The PDK used here is IHP SG13G2 with a modified .lib file: the timing, capacitance and power values were changed, while the .lef, .gds and wire RC files are unchanged. All results below are for the modified .lib, and differ from what the original PDK gives.

## config.mk

```make
export PLATFORM = ihp-sg13g2
export DESIGN_NAME = jtag_tap_ctrl
export DESIGN_NICKNAME = d
export VERILOG_FILES = /design/src/rtl/jtag_tap_ctrl.sv
export SDC_FILE = /design/constraint.sdc
export NUM_CORES = 1
export LEC_CHECK = 0
export BUFFER_PORTS_ARGS = -buffer_cell sg13g2_buf_2
export CORE_MARGIN = 20
export CORE_UTILIZATION = 53
export DETAILED_ROUTE_END_ITERATION = 8
export LIB_FILES = /design/modified/sg13g2_stdcell_typ_1p20V_25C.lib
export PLACE_DENSITY = 0.71
export SETUP_SLACK_MARGIN = 0.02
export SLEW_MARGIN = 10
export SYNTH_ARGS = -nofsm -noshare
export SYNTH_HDL_FRONTEND = slang
export SYNTH_SLANG_ARGS = --single-unit
```

## constraint.sdc

```tcl
create_clock -name TCK -period 2.35 [get_ports TCK]
set_clock_uncertainty 0.15 [all_clocks]
set_input_delay 0.235 -clock TCK [delete_from_list [all_inputs] [get_ports TCK]]
set_output_delay 0.235 -clock TCK [all_outputs]
set_load 0.05 [all_outputs]
```

## src/rtl/jtag_tap_ctrl.sv

```systemverilog
// IEEE 1149.1 TAP controller with BYPASS, IDCODE and one external watch chain.
// Everything runs on TCK; TDO/TDOEn launch on the falling edge.
module jtag_tap_ctrl #(
    parameter int unsigned          IRWIDTH    = 4,
    parameter logic [31:0]          IDCODE     = 32'h1000_0001,
    parameter logic [IRWIDTH-1:0]   WATCHINSTR = 'h2
) (
    input  logic       TCK,
    input  logic       nTRST,
    input  logic       TMS,
    input  logic       TDI,
    output logic       TDO,
    output logic       TDOEn,
    output logic       ChainScanIn,
    input  logic       ChainScanOut,
    output logic       CaptureDR,
    output logic       ShiftDR,
    output logic       UpdateDR,
    output logic [3:0] TapState
);

    localparam logic [3:0] TLR      = 4'hF;
    localparam logic [3:0] RTI      = 4'hC;
    localparam logic [3:0] SEL_DR   = 4'h7;
    localparam logic [3:0] CAP_DR   = 4'h6;
    localparam logic [3:0] SH_DR    = 4'h2;
    localparam logic [3:0] EX1_DR   = 4'h1;
    localparam logic [3:0] PAUSE_DR = 4'h3;
    localparam logic [3:0] EX2_DR   = 4'h0;
    localparam logic [3:0] UPD_DR   = 4'h5;
    localparam logic [3:0] SEL_IR   = 4'h4;
    localparam logic [3:0] CAP_IR   = 4'hE;
    localparam logic [3:0] SH_IR    = 4'hA;
    localparam logic [3:0] EX1_IR   = 4'h9;
    localparam logic [3:0] PAUSE_IR = 4'hB;
    localparam logic [3:0] EX2_IR   = 4'h8;
    localparam logic [3:0] UPD_IR   = 4'hD;

    localparam logic [IRWIDTH-1:0] OP_IDCODE = IRWIDTH'(1);

    logic [3:0]         state;
    logic [3:0]         next_state;
    logic [IRWIDTH-1:0] ir;
    logic [IRWIDTH-1:0] ir_sr;
    logic               bypass_reg;
    logic [31:0]        idcode_sr;
    logic               op_bypass;
    logic               sel_idcode;
    logic               sel_watch;
    logic               dr_serial;

    always_comb begin
        next_state = state;
        case (state)
            TLR:      next_state = TMS ? TLR      : RTI;
            RTI:      next_state = TMS ? SEL_DR   : RTI;
            SEL_DR:   next_state = TMS ? SEL_IR   : CAP_DR;
            CAP_DR:   next_state = TMS ? EX1_DR   : SH_DR;
            SH_DR:    next_state = TMS ? EX1_DR   : SH_DR;
            EX1_DR:   next_state = TMS ? UPD_DR   : PAUSE_DR;
            PAUSE_DR: next_state = TMS ? EX2_DR   : PAUSE_DR;
            EX2_DR:   next_state = TMS ? UPD_DR   : SH_DR;
            UPD_DR:   next_state = TMS ? SEL_DR   : RTI;
            SEL_IR:   next_state = TMS ? TLR      : CAP_IR;
            CAP_IR:   next_state = TMS ? EX1_IR   : SH_IR;
            SH_IR:    next_state = TMS ? EX1_IR   : SH_IR;
            EX1_IR:   next_state = TMS ? UPD_IR   : PAUSE_IR;
            PAUSE_IR: next_state = TMS ? EX2_IR   : PAUSE_IR;
            EX2_IR:   next_state = TMS ? UPD_IR   : SH_IR;
            UPD_IR:   next_state = TMS ? SEL_DR   : RTI;
            default:  next_state = TLR;
        endcase
    end

    always_ff @(posedge TCK or negedge nTRST) begin
        if (!nTRST) begin
            state <= TLR;
        end else begin
            state <= next_state;
        end
    end

    // IR is forced to IDCODE on any edge that lands in TLR, so it already
    // holds IDCODE for the whole time the TAP sits in TLR.
    always_ff @(posedge TCK or negedge nTRST) begin
        if (!nTRST) begin
            ir    <= OP_IDCODE;
            ir_sr <= '0;
        end else begin
            if (state == CAP_IR) begin
                ir_sr <= OP_IDCODE;
            end else if (state == SH_IR) begin
                ir_sr <= {TDI, ir_sr[IRWIDTH-1:1]};
            end
            if (next_state == TLR) begin
                ir <= OP_IDCODE;
            end else if (state == UPD_IR) begin
                ir <= ir_sr;
            end
        end
    end

    always_ff @(posedge TCK or negedge nTRST) begin
        if (!nTRST) begin
            bypass_reg <= 1'b0;
            idcode_sr  <= IDCODE;
        end else if (state == CAP_DR) begin
            bypass_reg <= 1'b0;
            idcode_sr  <= IDCODE;
        end else if (state == SH_DR) begin
            bypass_reg <= TDI;
            idcode_sr  <= {TDI, idcode_sr[31:1]};
        end
    end

    // All-ones wins over everything; unknown opcodes fall back to BYPASS.
    always_comb begin
        op_bypass  = (ir == '1);
        sel_idcode = !op_bypass && (ir == OP_IDCODE);
        sel_watch  = !op_bypass && !sel_idcode && (ir == WATCHINSTR);
        if (sel_idcode) begin
            dr_serial = idcode_sr[0];
        end else if (sel_watch) begin
            dr_serial = ChainScanOut;
        end else begin
            dr_serial = bypass_reg;
        end
    end

    always_ff @(negedge TCK or negedge nTRST) begin
        if (!nTRST) begin
            TDO   <= 1'b0;
            TDOEn <= 1'b0;
        end else begin
            TDOEn <= (state == SH_DR) || (state == SH_IR);
            if (state == SH_IR) begin
                TDO <= ir_sr[0];
            end else if (state == SH_DR) begin
                TDO <= dr_serial;
            end
        end
    end

    assign ChainScanIn = TDI;
    assign CaptureDR   = (state == CAP_DR) && sel_watch;
    assign ShiftDR     = (state == SH_DR)  && sel_watch;
    assign UpdateDR    = (state == UPD_DR) && sel_watch;
    assign TapState    = state;

endmodule

```

## ihp-sg13g2_excerpts/config.mk

```make
# From ihp-sg13g2/config.mk (excerpt)
# The design's config.mk overrides what is set with ?=.
export DONT_USE_CELLS += \
sg13g2_lgcp_1 \
sg13g2_sighold \
sg13g2_slgcp_1 \
sg13g2_dfrbp_2
export CORE_MARGIN ?= 17.5
export PLACE_DENSITY ?= 0.65
export MIN_ROUTING_LAYER    ?= Metal2
export MAX_ROUTING_LAYER    ?= Metal5
```

## ihp-sg13g2_excerpts/tech.lef

```lef
# From ihp-sg13g2/lef/sg13g2_tech.lef (excerpt)
LAYER Metal2
  TYPE ROUTING ;
  DIRECTION VERTICAL ;
  PITCH 0.48 ;
  WIDTH 0.20 ;
END Metal2
LAYER Metal3
  TYPE ROUTING ;
  DIRECTION HORIZONTAL ;
  PITCH 0.42 ;
  WIDTH 0.20 ;
END Metal3
LAYER Metal4
  TYPE ROUTING ;
  DIRECTION VERTICAL ;
  PITCH 0.48 ;
  WIDTH 0.20 ;
END Metal4
LAYER Metal5
  TYPE ROUTING ;
  DIRECTION HORIZONTAL ;
  PITCH 0.42 ;
  WIDTH 0.20 ;
END Metal5
# From ihp-sg13g2/lef/sg13g2_stdcell.lef (excerpt)
SITE CoreSite
  CLASS CORE ;
  SIZE 0.48 BY 3.78 ;
END CoreSite
```

## ihp-sg13g2_excerpts/setRC.tcl

```tcl
# From ihp-sg13g2/setRC.tcl (excerpt)
# kohm/um and pF/um, for estimates until the routed wires are extracted.
set_layer_rc -layer Metal2 -resistance 2.53519E-03 -capacitance 1.69121E-04
set_layer_rc -layer Metal3 -resistance 1.54329E-03 -capacitance 1.82832E-04
set_layer_rc -layer Metal4 -resistance 6.31424E-04 -capacitance 1.66454E-04
set_layer_rc -layer Metal5 -resistance 6.84051E-04 -capacitance 8.57431E-05
set_wire_rc -signal -resistance 2.07259E-03 -capacitance 1.73072E-04
set_wire_rc -clock -resistance 2.48603E-03 -capacitance 1.44812E-04
```

## ihp-sg13g2_excerpts/modified/cells.lib

```liberty
/* Modified .lib (not the original IHP SG13G2 values) */
/* An excerpt, not the whole library; the values are the modified ones that the flow read. Cells:
   for some kinds of gate, the type with the most total area after synthesis of the first run. The
   tables are samples, cut to their first index points. Other cells, attributes and tables are
   omitted. */
/* /design/modified/sg13g2_stdcell_typ_1p20V_25C.lib (modified) */
library (sg13g2_stdcell_typ_1p20V_25C) {
  delay_model : table_lookup;
  capacitive_load_unit (1,pf);
  leakage_power_unit : "1pW";
  time_unit : "1ns";
  voltage_unit : "1V";
  input_threshold_pct_fall : 50;
  input_threshold_pct_rise : 50;
  nom_voltage : 1.2;
  output_threshold_pct_fall : 50;
  output_threshold_pct_rise : 50;
  slew_lower_threshold_pct_fall : 20;
  slew_lower_threshold_pct_rise : 20;
  slew_upper_threshold_pct_fall : 80;
  slew_upper_threshold_pct_rise : 80;
  power_lut_template (POWER_7x7ds1) {
    variable_1 : input_transition_time;
    variable_2 : total_output_net_capacitance;
  }
  lu_table_template (TIMING_DELAY_7x7ds1) {
    variable_1 : input_net_transition;
    variable_2 : total_output_net_capacitance;
  }
  power_lut_template (passive_POWER_7x1ds1) {
    variable_1 : input_transition_time;
  }
  cell (sg13g2_a21o_1) {
    area : 12.7008;
    cell_leakage_power : 112.39;
    pin (X) {
      direction : "output";
      function : "((A1*A2)+B1)";
      timing () {
        related_pin : "A1";
        timing_sense : positive_unate;
        timing_type : combinational;
        cell_rise (TIMING_DELAY_7x7ds1) {
          index_1 ("0.0186, 0.0966");
          index_2 ("0.001, 0.0234");
          values ( \
            "0.077538, 0.145402", \
            "0.111977, 0.179961" \
          );
        }
      }
    }
    pin (A1) {
      direction : "input";
      capacitance : 0.00279911;
    }
    pin (A2) {
      direction : "input";
      capacitance : 0.00289156;
    }
    pin (B1) {
      direction : "input";
      capacitance : 0.00271058;
    }
  }
  cell (sg13g2_and2_1) {
    area : 9.072;
    cell_leakage_power : 116.969;
    pin (X) {
      direction : "output";
      function : "(A*B)";
      timing () {
        related_pin : "A";
        timing_sense : positive_unate;
        timing_type : combinational;
        cell_rise (TIMING_DELAY_7x7ds1) {
          index_1 ("0.0186, 0.0966");
          index_2 ("0.001, 0.0234, 0.039");
          values ( \
            "0.109391, 0.222885, 0.294995", \
            "0.162504, 0.277604, 0.349589" \
          );
        }
      }
    }
    pin (A) {
      direction : "input";
      capacitance : 0.00279682;
    }
    pin (B) {
      direction : "input";
      capacitance : 0.00278973;
    }
  }
  cell (sg13g2_buf_4) {
    area : 14.5152;
    cell_leakage_power : 357.595;
    pin (X) {
      direction : "output";
      function : "A";
      timing () {
        related_pin : "A";
        timing_sense : positive_unate;
        timing_type : combinational;
        cell_rise (TIMING_DELAY_7x7ds1) {
          index_1 ("0.0186, 0.0966, 0.174");
          index_2 ("0.001, 0.0936, 0.156");
          values ( \
            "0.0921215, 0.190414, 0.247642", \
            "0.146331, 0.24616, 0.303091", \
            "0.18469, 0.287734, 0.344445" \
          );
        }
      }
    }
    pin (A) {
      direction : "input";
      capacitance : 0.00385024;
    }
  }
  cell (sg13g2_dfrbpq_1) {
    area : 48.9888;
    cell_leakage_power : 505.411;
    pin (Q) {
      direction : "output";
      function : "IQ";
      timing () {
        related_pin : "CLK";
        timing_sense : non_unate;
        timing_type : rising_edge;
        cell_rise (TIMING_DELAY_7x7ds1) {
          index_1 ("0.0186, 0.0966, 0.174");
          index_2 ("0.001, 0.0234");
          values ( \
            "0.250099, 0.35449", \
            "0.310213, 0.415523", \
            "0.351283, 0.4564" \
          );
        }
      }
    }
    pin (CLK) {
      direction : "input";
      capacitance : 0.00362828;
      internal_power () {
        rise_power (passive_POWER_7x1ds1) {
          index_1 ("0.0186, 0.0966");
          values ( \
            "0.0119305, 0.0115133" \
          );
        }
      }
    }
    pin (D) {
      direction : "input";
      capacitance : 0.0018597;
    }
    pin (RESET_B) {
      direction : "input";
      capacitance : 0.00666352;
    }
    ff (IQ,IQN) {
      clear : "RESET_B'";
      clocked_on : "CLK";
      next_state : "D";
    }
  }
  cell (sg13g2_inv_1) {
    area : 5.4432;
    cell_leakage_power : 47.2524;
    pin (Y) {
      direction : "output";
      function : "!(A)";
      timing () {
        related_pin : "A";
        timing_sense : negative_unate;
        timing_type : combinational;
        cell_rise (TIMING_DELAY_7x7ds1) {
          index_1 ("0.0186, 0.0966");
          index_2 ("0.001, 0.0234, 0.039");
          values ( \
            "0.0201534, 0.083199, 0.125574", \
            "0.0390367, 0.124831, 0.168895" \
          );
        }
      }
    }
    pin (A) {
      direction : "input";
      capacitance : 0.0041578;
    }
  }
  cell (sg13g2_mux2_1) {
    area : 18.144;
    cell_leakage_power : 189.681;
    pin (X) {
      direction : "output";
      function : "(!S*A0)+(S*A1)";
      timing () {
        related_pin : "A0";
        timing_sense : positive_unate;
        timing_type : combinational;
        cell_rise (TIMING_DELAY_7x7ds1) {
          index_1 ("0.0186, 0.0966, 0.174");
          index_2 ("0.001, 0.0234, 0.039");
          values ( \
            "0.0855388, 0.162, 0.210062", \
            "0.12399, 0.200812, 0.248977", \
            "0.150155, 0.227944, 0.276265" \
          );
        }
      }
    }
    pin (A0) {
      direction : "input";
      capacitance : 0.00322544;
    }
    pin (A1) {
      direction : "input";
      capacitance : 0.00334615;
    }
    pin (S) {
      direction : "input";
      capacitance : 0.00585836;
    }
  }
  cell (sg13g2_nand2_1) {
    area : 7.2576;
    cell_leakage_power : 55.247;
    pin (Y) {
      direction : "output";
      function : "!(A*B)";
      timing () {
        related_pin : "A";
        timing_sense : negative_unate;
        timing_type : combinational;
        cell_rise (TIMING_DELAY_7x7ds1) {
          index_1 ("0.0186, 0.0966");
          index_2 ("0.001, 0.0234, 0.039");
          values ( \
            "0.0243083, 0.0929405, 0.139203", \
            "0.046765, 0.138579, 0.186491" \
          );
        }
      }
      internal_power () {
        related_pin : "B";
        rise_power (POWER_7x7ds1) {
          index_1 ("0.0186, 0.0966, 0.174");
          index_2 ("0.001, 0.0234");
          values ( \
            "0.00278132, 0.00299168", \
            "0.0025638, 0.00279759", \
            "0.00272968, 0.00270966" \
          );
        }
      }
    }
    pin (A) {
      direction : "input";
      capacitance : 0.00323224;
    }
    pin (B) {
      direction : "input";
      capacitance : 0.00333549;
    }
  }
  cell (sg13g2_nor3_1) {
    area : 9.072;
    cell_leakage_power : 59.903;
    pin (Y) {
      direction : "output";
      function : "!(A+B+C)";
      timing () {
        related_pin : "A";
        timing_sense : negative_unate;
        timing_type : combinational;
        cell_rise (TIMING_DELAY_7x7ds1) {
          index_1 ("0.0186, 0.0966");
          index_2 ("0.001, 0.0234, 0.039");
          values ( \
            "0.0744636, 0.267334, 0.399778", \
            "0.0992698, 0.293894, 0.426753" \
          );
        }
      }
    }
    pin (A) {
      direction : "input";
      capacitance : 0.00382394;
    }
    pin (B) {
      direction : "input";
      capacitance : 0.00383827;
    }
    pin (C) {
      direction : "input";
      capacitance : 0.00368143;
    }
  }
  cell (sg13g2_o21ai_1) {
    area : 9.072;
    cell_leakage_power : 127.906;
    pin (Y) {
      direction : "output";
      function : "!((A1+A2)*B1)";
      timing () {
        related_pin : "A1";
        timing_sense : negative_unate;
        timing_type : combinational;
        cell_rise (TIMING_DELAY_7x7ds1) {
          index_1 ("0.0186, 0.0966, 0.174");
          index_2 ("0.001, 0.0234, 0.039");
          values ( \
            "0.0828835, 0.277297, 0.41042", \
            "0.118232, 0.31748, 0.450953", \
            "0.141216, 0.351869, 0.485831" \
          );
        }
      }
      internal_power () {
        related_pin : "B1";
        rise_power (POWER_7x7ds1) {
          index_1 ("0.0186, 0.0966");
          index_2 ("0.001, 0.0234");
          values ( \
            "0.00172614, 0.00224959", \
            "0.00156982, 0.00200902" \
          );
        }
      }
    }
    pin (A1) {
      direction : "input";
      capacitance : 0.00407958;
    }
    pin (A2) {
      direction : "input";
      capacitance : 0.00404213;
    }
    pin (B1) {
      direction : "input";
      capacitance : 0.00388365;
    }
  }
  cell (sg13g2_or3_1) {
    area : 12.7008;
    cell_leakage_power : 114.608;
    pin (X) {
      direction : "output";
      function : "(A+B+C)";
      timing () {
        related_pin : "A";
        timing_sense : positive_unate;
        timing_type : combinational;
        cell_rise (TIMING_DELAY_7x7ds1) {
          index_1 ("0.0186, 0.0966");
          index_2 ("0.001, 0.0234, 0.039");
          values ( \
            "0.075531, 0.15467, 0.205811", \
            "0.123367, 0.202968, 0.254062" \
          );
        }
      }
    }
    pin (A) {
      direction : "input";
      capacitance : 0.00342438;
    }
    pin (B) {
      direction : "input";
      capacitance : 0.00333647;
    }
    pin (C) {
      direction : "input";
      capacitance : 0.00317207;
    }
  }
}
```

The following results are with the modified .lib, not the original.
# Yosys cells after proc, flatten, opt, wreduce, memory -nomap -nowiden
# Index checks and enable logic that the tools add are counted.
# word_totals
reg_bits	47
input_bits	5
output_inout_bits	10
elab_cells	68
# op_classes
eq_ne	19
muxes	25
reduce_logical	17
# op_table
operator	n
two-way mux 32 bit	2
one-hot mux 4 bit (12 select lines)	1
equality test 4 bit, second input constant	10
two-way mux 4 bit	5
equality test 4 x 3 -> 1 bit, second input constant	4
equality test 4 x 2 -> 1 bit, second input constant	3
two-way mux 2 bit	6
two-way mux 3 bit	4
equality test 4 x 1 -> 1 bit, second input constant	2
nonzero test 2 bit	4
two-way mux 1 bit	7
logical AND 1 bit	6
zero test 4 bit	1
OR reduction 2 bit	2
OR reduction 3 bit	1
zero test 1 bit	2
logical OR 1 bit	1

# Depth between registers and ports, before layout
# Gate-level depths: netlist of the first run.
# logic_depth
depth_word	10
ltp_mapped	7
depth_no_buf	4

# The excerpt's cells in the synthesized netlist of the first run
# synth_cells_by_type
cell	n	area_um2
dfrbpq_1	46	2253.5
nand2_1	62	450.0
o21ai_1	40	362.9
buf_4	6	87.1
mux2_1	4	72.6
nor3_1	8	72.6
and2_1	7	63.5
inv_1	10	54.4
a21o_1	3	38.1
or3_1	2	25.4
types not in the excerpt (12)	32	299.3
all cells	220	3779.4

The following results are with the modified .lib, not the original.
==> metrics.cfg, run 1 <==
[sta]
setup_ws_ns=-0.04312
rsz0062_at_grt=yes
slew_headroom=0.8564
worst_slew_pin_slew_ns=0.3601
hold_violations=0
final-setup-viol-count=1
fanout_violations=0
drv_slew=0

[die]
n_tap_cell=0
core_area_mm2=0.006668
ioPinCount=15
die_y_um=124.4
start_util=0.5668
rows=21
die_width_um=124.4
die_area_mm2=0.01549

[global_route]
antenna_found_initial=0
grt_pass1_wl_mm=9.576
grt-busiest-layer=Metal2
grt_use_metal3=0.07990
use_metal4=0.0009031
overflow=0
grt_util_all_layers=0.05464
grt_pass1_vias=1635
grtUsagemetal2=0.1463
grt_max_degree=9

[critical_path]
max_stage_delay_ns=0.34
worstPathArrival_ns=1.13
cp_num_buf_inv=0
cp_max_fo=4
crit_family=flip-flops
ff2ff_setup_slack_ns=-0.04
r2r_end=TDO
worstPathRequired_ns=1.09
reg2reg_depth=4
critPathLaunchType=flip-flop
slowest_stage=dfrbpq_2
reg2reg_from=ir[1]
cp-end-kind=flip-flop
worstPathCellList=and2_1, a22oi_1, nand2b_1, a221oi_1
path_class=reg2reg

[clock_tree]
cts_root_buf=buf_4
cts_made_buffers=9
cts_tree=built
h-tree-depth=3
clk_pin_slew_ns=0.07
clock_sinks=46
clk_latency_ns=0.31
clockBufferDepth=2

[synthesis]
ys_ff_latch=46
syn_avg_cell_area_um2=17.18
synth_area_mm2=0.003779
synthesis.nets=225
synth_warnings=1
ys_types=22
seq_area_frac_synth=0.5963
synth_cells=220

[drt]
route.detailed.drc=0
antenna_left=0
first_pass_iters=4
route.vias.total=1590
wl_per_cell_um=22.05
drt_iter0_markers=109
via_per_inst=6.023
wirelength_mm=5.822

[layout]
stdcell_count=264
final_cell_area_mm2=0.004179
n_antenna_cell=0
drive_gt1_frac=0.1136
syn2layout_area_growth_pct=10.56
final_nets=269
largest-register=idcode_sr
largest_reg_flops=31

[power_and_ir_drop]
power_mw=2.556
p_leak_nw=138.7
ir_worst_vdd_uv=3692
cellPowerDensity_mw_per_mm2=611.7

[hold_path]
hold_path.class=in2reg
whs_path_depth=2
hold_path_end=TapState[0]
min-delay-start=TMS

[placed_design]
hpwl_mm=4.438
dpl_cell_area_mm2=0.003952
dp.cells=249
gp_congestion=0.4792
port_buffers=14

[outcome]
status=finished with violations
violations=negative setup slack

[job]
cap_violations=0

layer usage:
layer	wire, um	share of wire
Metal2	3332	0.57
Metal3	2363	0.41
Metal4	126	0.022
Metal5	0	0
cell usage in the layout, fill, tap and decap left out, drive strengths merged:
| cell type | count |
|---|---|
| mux2 | 4 |
| a21oi | 2 |
| nand3 | 7 |
| dfrbpq | 46 |
| inv | 11 |
| buf | 57 |
| a22oi | 1 |
| o21ai | 40 |
| nand2 | 63 |
| nor2 | 7 |
| nor2b | 2 |
| a221oi | 2 |
| nand2b | 1 |
| a21o | 3 |
| and2 | 7 |
| nor3 | 8 |
| dlygate4sd3 | 1 |
| or3 | 2 |
worst max path at each step:
| stage | cells after the start | slack (ns) | endpoint | from |
|---|---|---|---|---|
| finish | 4 | -0.04 | TDO | ir[1] |
| global route | 4 | -0.1 | TDO | ir[1] |
| CTS | 4 | -0.04 | TDO | ir[1] |
| detailed placement | 4 | -0.03 | TDO | ir[1] |
| global placement | 4 | 0.03 | TDO | ir[1] |
| floorplan | 5 | -0.07 | TDO | TapState[0] |
final cells by class:
cell class | instances | area, um2
fillers | 345 | 2489
multi-input cells | 149 | 1303
repair buffers | 47 | 404.6
clock inverters | 2 | 10.89
flip-flops and latches | 46 | 2257
inverters | 9 | 48.99
clock buffers | 11 | 154.2
where the power goes:
| group | internal [mW] | switching [mW] |
|---|---|---|
| clock network | 0.217 | 0.197 |
| logic | 0.258 | 0.422 |
| registers | 1.39 | 0.0753 |
cell usage after synthesis:
master	n	area share
nor3_1	8	0.019
buf_4	6	0.023
a21oi_1	2	0.0048
nand2_2	1	0.0029
nor2b_1	1	0.0024
nor2_1	7	0.013
mux2_1	4	0.019
buf_1	6	0.012
nand2b_1	1	0.0024
a22oi_1	1	0.0029
nand3_1	7	0.017
a21o_1	3	0.010
a221oi_1	2	0.0077
nand2_1	62	0.12
o21ai_1	40	0.096
buf_2	2	0.0048
nor2b_2	1	0.0034
dfrbpq_1	46	0.60
inv_1	10	0.014
or3_1	2	0.0067
buf_8	1	0.0062
and2_1	7	0.017
cell families after synthesis:
logic type      Yosys count  share of synthesized area
simple gates             97                     0.2031
compound gates           48                     0.1215
flops                    46                     0.5963
mux                       4                    0.01920
buf+inv                  25                    0.06001
what timing repair did:
action / CTS / global route
setup buffers: 2 / 0
pin swaps: 1 / 2
hold buffers: 0 / 1
gates resized for setup: 6 / 1
setup endpoints to repair: 3 / 3
hold endpoints to repair: 0 / 1
metrics by stage:
stage | hold slack (ns) | setup slack (ns) | TNS, ns | utilization
after floorplan | 0.1833 | -0.07089 | -0.07089 | -
after global placement | 0.2748 | 0.02906 | 0 | 0.5927
after detailed placement | 0.2813 | -0.02884 | -0.02884 | 0.5927
after CTS | 0.005181 | -0.04195 | -0.04195 | 0.6229
after global routing | 0.002329 | -0.09952 | -0.1005 | 0.6267
final | 0.02167 | -0.04312 | -0.04312 | 0.6267
No activity file was read; power rests on OpenSTA's default activity.
==> inputs of run 2 (changes only) <==
- CORE_MARGIN: 20 -> not set
- GPL_TIMING_DRIVEN: not set -> 0
The following results are with the modified .lib, not the original.
==> metrics.cfg, run 2 (synthesis results as in run 1) <==
[clock_tree]
clk_pin_slew_ns=0.06  ; about the same
h-tree-depth=3  ; unchanged
cts_root_buf=buf_4
clock_sinks=46  ; unchanged
clockBufferDepth=2  ; unchanged
cts_tree=built
cts_made_buffers=9  ; unchanged
clk_latency_ns=0.32  ; about the same

[layout]
n_antenna_cell=0  ; unchanged
final_nets=287  ; +6.7%
utilization=0.6694  ; +0.04272
stdcell_count=282  ; +6.8%
final_common_cell=nand2_1
largest-register=idcode_sr
drive_gt1_frac=0.1702  ; +0.05658
final_cell_area_mm2=0.004463  ; +6.8%
layout_common_cells=62 x nand2_1, 40 x o21ai_1, 39 x dfrbpq_1
syn2layout_area_growth_pct=18.10
largest_reg_flops=31  ; unchanged

[sta]
holdWs_ns=0.01590  ; -0.005764 ns
drv_slew=0  ; unchanged
slew_headroom=0.8521  ; -0.004315
fanout_violations=0  ; unchanged
worst_slew_pin_slew_ns=0.3709  ; +0.01082 ns
final-setup-viol-count=1  ; unchanged
setup_ws_ns=-0.08175  ; -0.03863 ns
rsz0062_at_grt=yes
hold_violations=0  ; unchanged
setup_tns_ns=-0.08175  ; -0.03863 ns

[drt]
metal4_length_um=115  ; -8.7%
route.vias.total=1648  ; +3.6%
wirelength_mm=5.877  ; +0.94%
wl_metal2_mm=3.083  ; -7.5%
route.detailed.drc=0  ; unchanged
first_pass_iters=5  ; +1
via_per_inst=5.844  ; -3.0%
metal3_length_mm=2.678  ; +13%
drt_iter0_markers=64  ; -41%
antenna_left=0  ; unchanged
wl_per_cell_um=20.84  ; -5.5%

[placed_design]
post-place-ws_ns=-0.4088  ; -0.3800 ns
gp_congestion=0.4615  ; -3.7%
port_buffers=14  ; unchanged
dp.cells=255  ; +2.4%
dpl_cell_area_mm2=0.004059  ; +2.7%
hpwl_mm=4.102  ; -7.6%

[critical_path]
crit_path_frequent_cell=a221oi_1
path_class=reg2reg
worstPathArrival_ns=1.19  ; +0.06 ns
slowest_stage=dfrbpq_2
critPathLaunchType=flip-flop
worstPathRequired_ns=1.11  ; +0.02 ns
max_stage_delay_ns=0.36  ; +0.02 ns
worstPathCellList=buf_8, buf_16, nand3_1, a221oi_1, a221oi_1
cp-end-kind=flip-flop
cp_max_fo=4  ; unchanged

[outcome]
violations=negative setup slack
status=finished with violations

[die]
core_area_mm2=0.006668  ; unchanged
die_width_um=119.4  ; -4.0%
rows=21  ; unchanged
die_y_um=119.4  ; -4.0%
start_util=0.5668  ; unchanged
n_tap_cell=0  ; unchanged
die_area_mm2=0.01427  ; -7.9%
ioPinCount=15  ; unchanged

[power_and_ir_drop]
cellPowerDensity_mw_per_mm2=615.8  ; +0.68%
power_mw=2.749  ; +7.5%
ir_worst_vdd_uv=5767  ; +56%
p_leak_nw=131.7  ; -5.0%

[job]
cap_violations=0  ; unchanged

[global_route]
grt_pass1_wl_mm=9.403  ; -1.8%
overflow=0  ; unchanged
grt_pass1_vias=1685  ; +3.1%
grt_util_all_layers=0.05899  ; +0.004348
grt_max_degree=9  ; unchanged
antenna_found_initial=0  ; unchanged

[hold_path]
hold_path.class=in2reg

==> run 2: changes by cell type in the layout (fill, tap and decap cells not counted), sizes merged <==
cell  delta
buf     +18
==> run 2: layout make-up <==
| class | instances | area [um2] |
|---|---|---|
| Inverter | 9 | 48.99 |
| Sequential cell | 46 | 2266 |
| Clock buffer | 11 | 154.2 |
| Clock inverter | 2 | 10.89 |
| Fill cell | 334 | 2205 |
| Multi-Input combinational cell | 149 | 1301 |
| Timing Repair Buffer | 51 | 509.8 |
| Buffer | 14 | 172.4 |
==> run 2: worst paths after layout <==
path | depth (start not counted) | slack [ns] | startpoint | endpoint
worst max-delay path | 5 | -0.08 | TapState[2] | TDO
worst min-delay path | 2 | 0.02 | TMS | TapState[0]
worst max register to register | 5 | -0.08 | TapState[2] | TDO
worst min register to register | 2 | 0.30 | idcode_sr[16] | idcode_sr[16]
max in group asynchronous | 3 | 0.11 | nTRST | TDOEn
min in group asynchronous | 2 | 0.43 | nTRST | ir_sr[3]
==> run 2: timing repair <==
item,CTS,global route
setup buffers,4,11
endpoints found under the setup margin,8,5
gates resized for setup,16,11
pin swaps,1,3
hold buffers,1,0
hold endpoints to repair,1,0
==> run 2: per-layer routing <==
metal | vias to the layer above | share of wire | track usage
Metal5 | - | 0 | 0
Metal4 | 0 | 0.020 | 0
Metal3 | 23 | 0.46 | 0.09949
Metal2 | 741 | 0.52 | 0.1411
Metal1 | 884 | - | -
==> run 2: power by group <==
group / switching, mW / total, mW / internal [mW]
combinational: 0.452 / 0.865 / 0.413
sequential: 0.0754 / 1.47 / 1.40
clock: 0.196 / 0.413 / 0.217
==> run 2: critical path: cells and delay by family (launching register included) <==
kind | cells | cell delay [ns]
and+or+nand+nor | 1 | 0.07
buffers and inverters | 2 | 0.23
AOI/OAI and AO/OA | 2 | 0.22
DFF | 1 | 0.36
==> inputs of run 3 (changes only) <==
- HOLD_SLACK_MARGIN: not set -> 0.08
The following results are with the modified .lib, not the original.
==> metrics.cfg, run 3 (synthesis results as in run 1) <==
[outcome]
violations=negative setup slack
status=finished with violations

[drt]
wirelength_mm=5.886  ; +0.15%
via_per_inst=5.806  ; -0.66%
wl_per_cell_um=20.80  ; -0.20%
drt_iter0_markers=64  ; unchanged
route.vias.total=1643  ; -0.30%
route.detailed.drc=0  ; unchanged
first_pass_iters=4  ; -1
antenna_left=0  ; unchanged

[sta]
hold_violations=0  ; unchanged
setup_ws_ns=-0.08177  ; -0.00002460 ns
worst_slew_pin_slew_ns=0.3657  ; -0.005204 ns
drv_slew=0  ; unchanged
slew_headroom=0.8542  ; +0.002075
fanout_violations=0  ; unchanged
setup_tns_ns=-0.08177  ; -0.00002460 ns
rsz0062_at_grt=yes
final-setup-viol-count=1  ; unchanged

[layout]
n_antenna_cell=0  ; unchanged
drive_gt1_frac=0.1696  ; -0.0006015
largest_reg_flops=31  ; unchanged
layout_common_cells=62 x nand2_1, 40 x o21ai_1, 39 x dfrbpq_1
final_common_cell=nand2_1
fill_cells=333  ; -0.30%
largest-register=idcode_sr
final_nets=288  ; +0.35%
syn2layout_area_growth_pct=18.53

[die]
ioPinCount=15  ; unchanged
die_width_um=119.4  ; unchanged
core_area_mm2=0.006668  ; unchanged
die_area_mm2=0.01427  ; unchanged
n_tap_cell=0  ; unchanged
die_y_um=119.4  ; unchanged
start_util=0.5668  ; unchanged
rows=21  ; unchanged

[clock_tree]
cts_root_buf=buf_4
cts_made_buffers=9  ; unchanged
clk_latency_ns=0.32  ; about the same
clockBufferDepth=2  ; unchanged
clock_sinks=46  ; unchanged
clk_pin_slew_ns=0.06  ; about the same
cts_tree=built
h-tree-depth=3  ; unchanged

[hold_path]
hold_path_end=idcode_sr[16]
min-delay-start=idcode_sr[16]
whs_path_depth=2  ; unchanged
hold_path.class=reg2reg

[global_route]
overflow=0  ; unchanged
grt_pass1_vias=1697  ; +0.71%
grt_pass1_wl_mm=9.424  ; +0.22%
antenna_found_initial=0  ; unchanged
grt_max_degree=9  ; unchanged
grt_util_all_layers=0.05913  ; +0.0001444

[critical_path]
critPathLaunchType=flip-flop
slowest_stage=dfrbpq_2
worstPathArrival_ns=1.19  ; about the same
cp-end-kind=flip-flop
reg2reg_depth=5  ; unchanged
cp_num_buf_inv=2  ; unchanged
ff2ff_setup_slack_ns=-0.08  ; about the same
worstPathCellList=buf_8, buf_16, nand3_1, a221oi_1, a221oi_1
path_class=reg2reg
cp_max_fo=4  ; unchanged
r2r_end=TDO
crit_path_frequent_cell=a221oi_1
max_stage_delay_ns=0.36  ; about the same
crit_family=flip-flops
worst-path-stages=5  ; unchanged
reg2reg_from=TapState[2]
worstPathRequired_ns=1.11  ; about the same

[power_and_ir_drop]
ir_worst_vdd_uv=5768  ; about the same
p_leak_nw=131.3  ; -0.34%
power_mw=2.748  ; about the same
cellPowerDensity_mw_per_mm2=613.5  ; -0.37%

[placed_design]
hpwl_mm=4.102  ; unchanged
port_buffers=14  ; unchanged
gp_congestion=0.4615  ; unchanged

[job]
cap_violations=0  ; unchanged

## run 3: final cells by class
cell class	count	area [um2]	share of cell area
buffer	14	172.4	0.03848
clock buffer	11	154.2	0.03443
clock inverter	2	10.89	0.002430
inverter	9	48.99	0.01094
multi-input combinational	149	1301	0.2904
sequential	46	2266	0.5059
timing repair buffer	52	526.2	0.1175
## run 3: where the power goes
| group | switching, mW | total [mW] | internal [mW] |
|---|---|---|---|
| clock | 0.196 | 0.413 | 0.217 |
| combinational | 0.450 | 0.865 | 0.415 |
| sequential | 0.0753 | 1.47 | 1.40 |
| total | 0.722 | 2.75 | 2.03 |
## run 3: per-layer routing
| layer | global-route usage | up-vias | wire [um] |
|---|---|---|---|
| Metal5 | 0 | - | 0 |
| Metal4 | 0 | 0 | 109 |
| Metal3 | 0.1000 | 20 | 2694 |
| Metal2 | 0.1411 | 736 | 3083 |
| Metal1 | - | 887 | - |
## run 3: stage by stage
step,worst slack [ns],util,instance area (um2),cells,hold WS [ns]
after global placement,-0.5641,0.5859,3906,234,0.2753
final,-0.08177,0.6718,4480,283,0.3048
after CTS,-0.1616,0.6522,4349,273,0.3107
after floorplan,-0.07089,-,3779,220,0.1833
after global routing,-0.1602,0.6718,4480,283,0.3301
after detailed placement,-0.4088,0.6087,4059,255,0.2819
## run 3: worst max-delay path by stage
stage	start	endpoint	slack, ns
after global placement	nTRST	TDOEn	-0.56
final	TapState[2]	TDO	-0.08
after floorplan	TapState[0]	TDO	-0.07
after CTS	TapState[0]	TDO	-0.16
after global routing	TapState[2]	TDO	-0.16
after detailed placement	nTRST	TDO	-0.41
## run 3: worst reg2reg max path: cells and delay by family, from the launching register on
family	cells	stage delay [ns]
flops	1	0.36
buf+inv	2	0.23
compound gates	2	0.22
simple gates	1	0.07
## run 3: what timing repair did
action | in CTS | in global routing
gates resized for setup | 16 | 11
setup endpoints to repair | 8 | 5
endpoints found under the hold margin | 6 | 0
setup buffers | 4 | 11
hold buffers | 2 | 0
pin swaps | 1 | 3
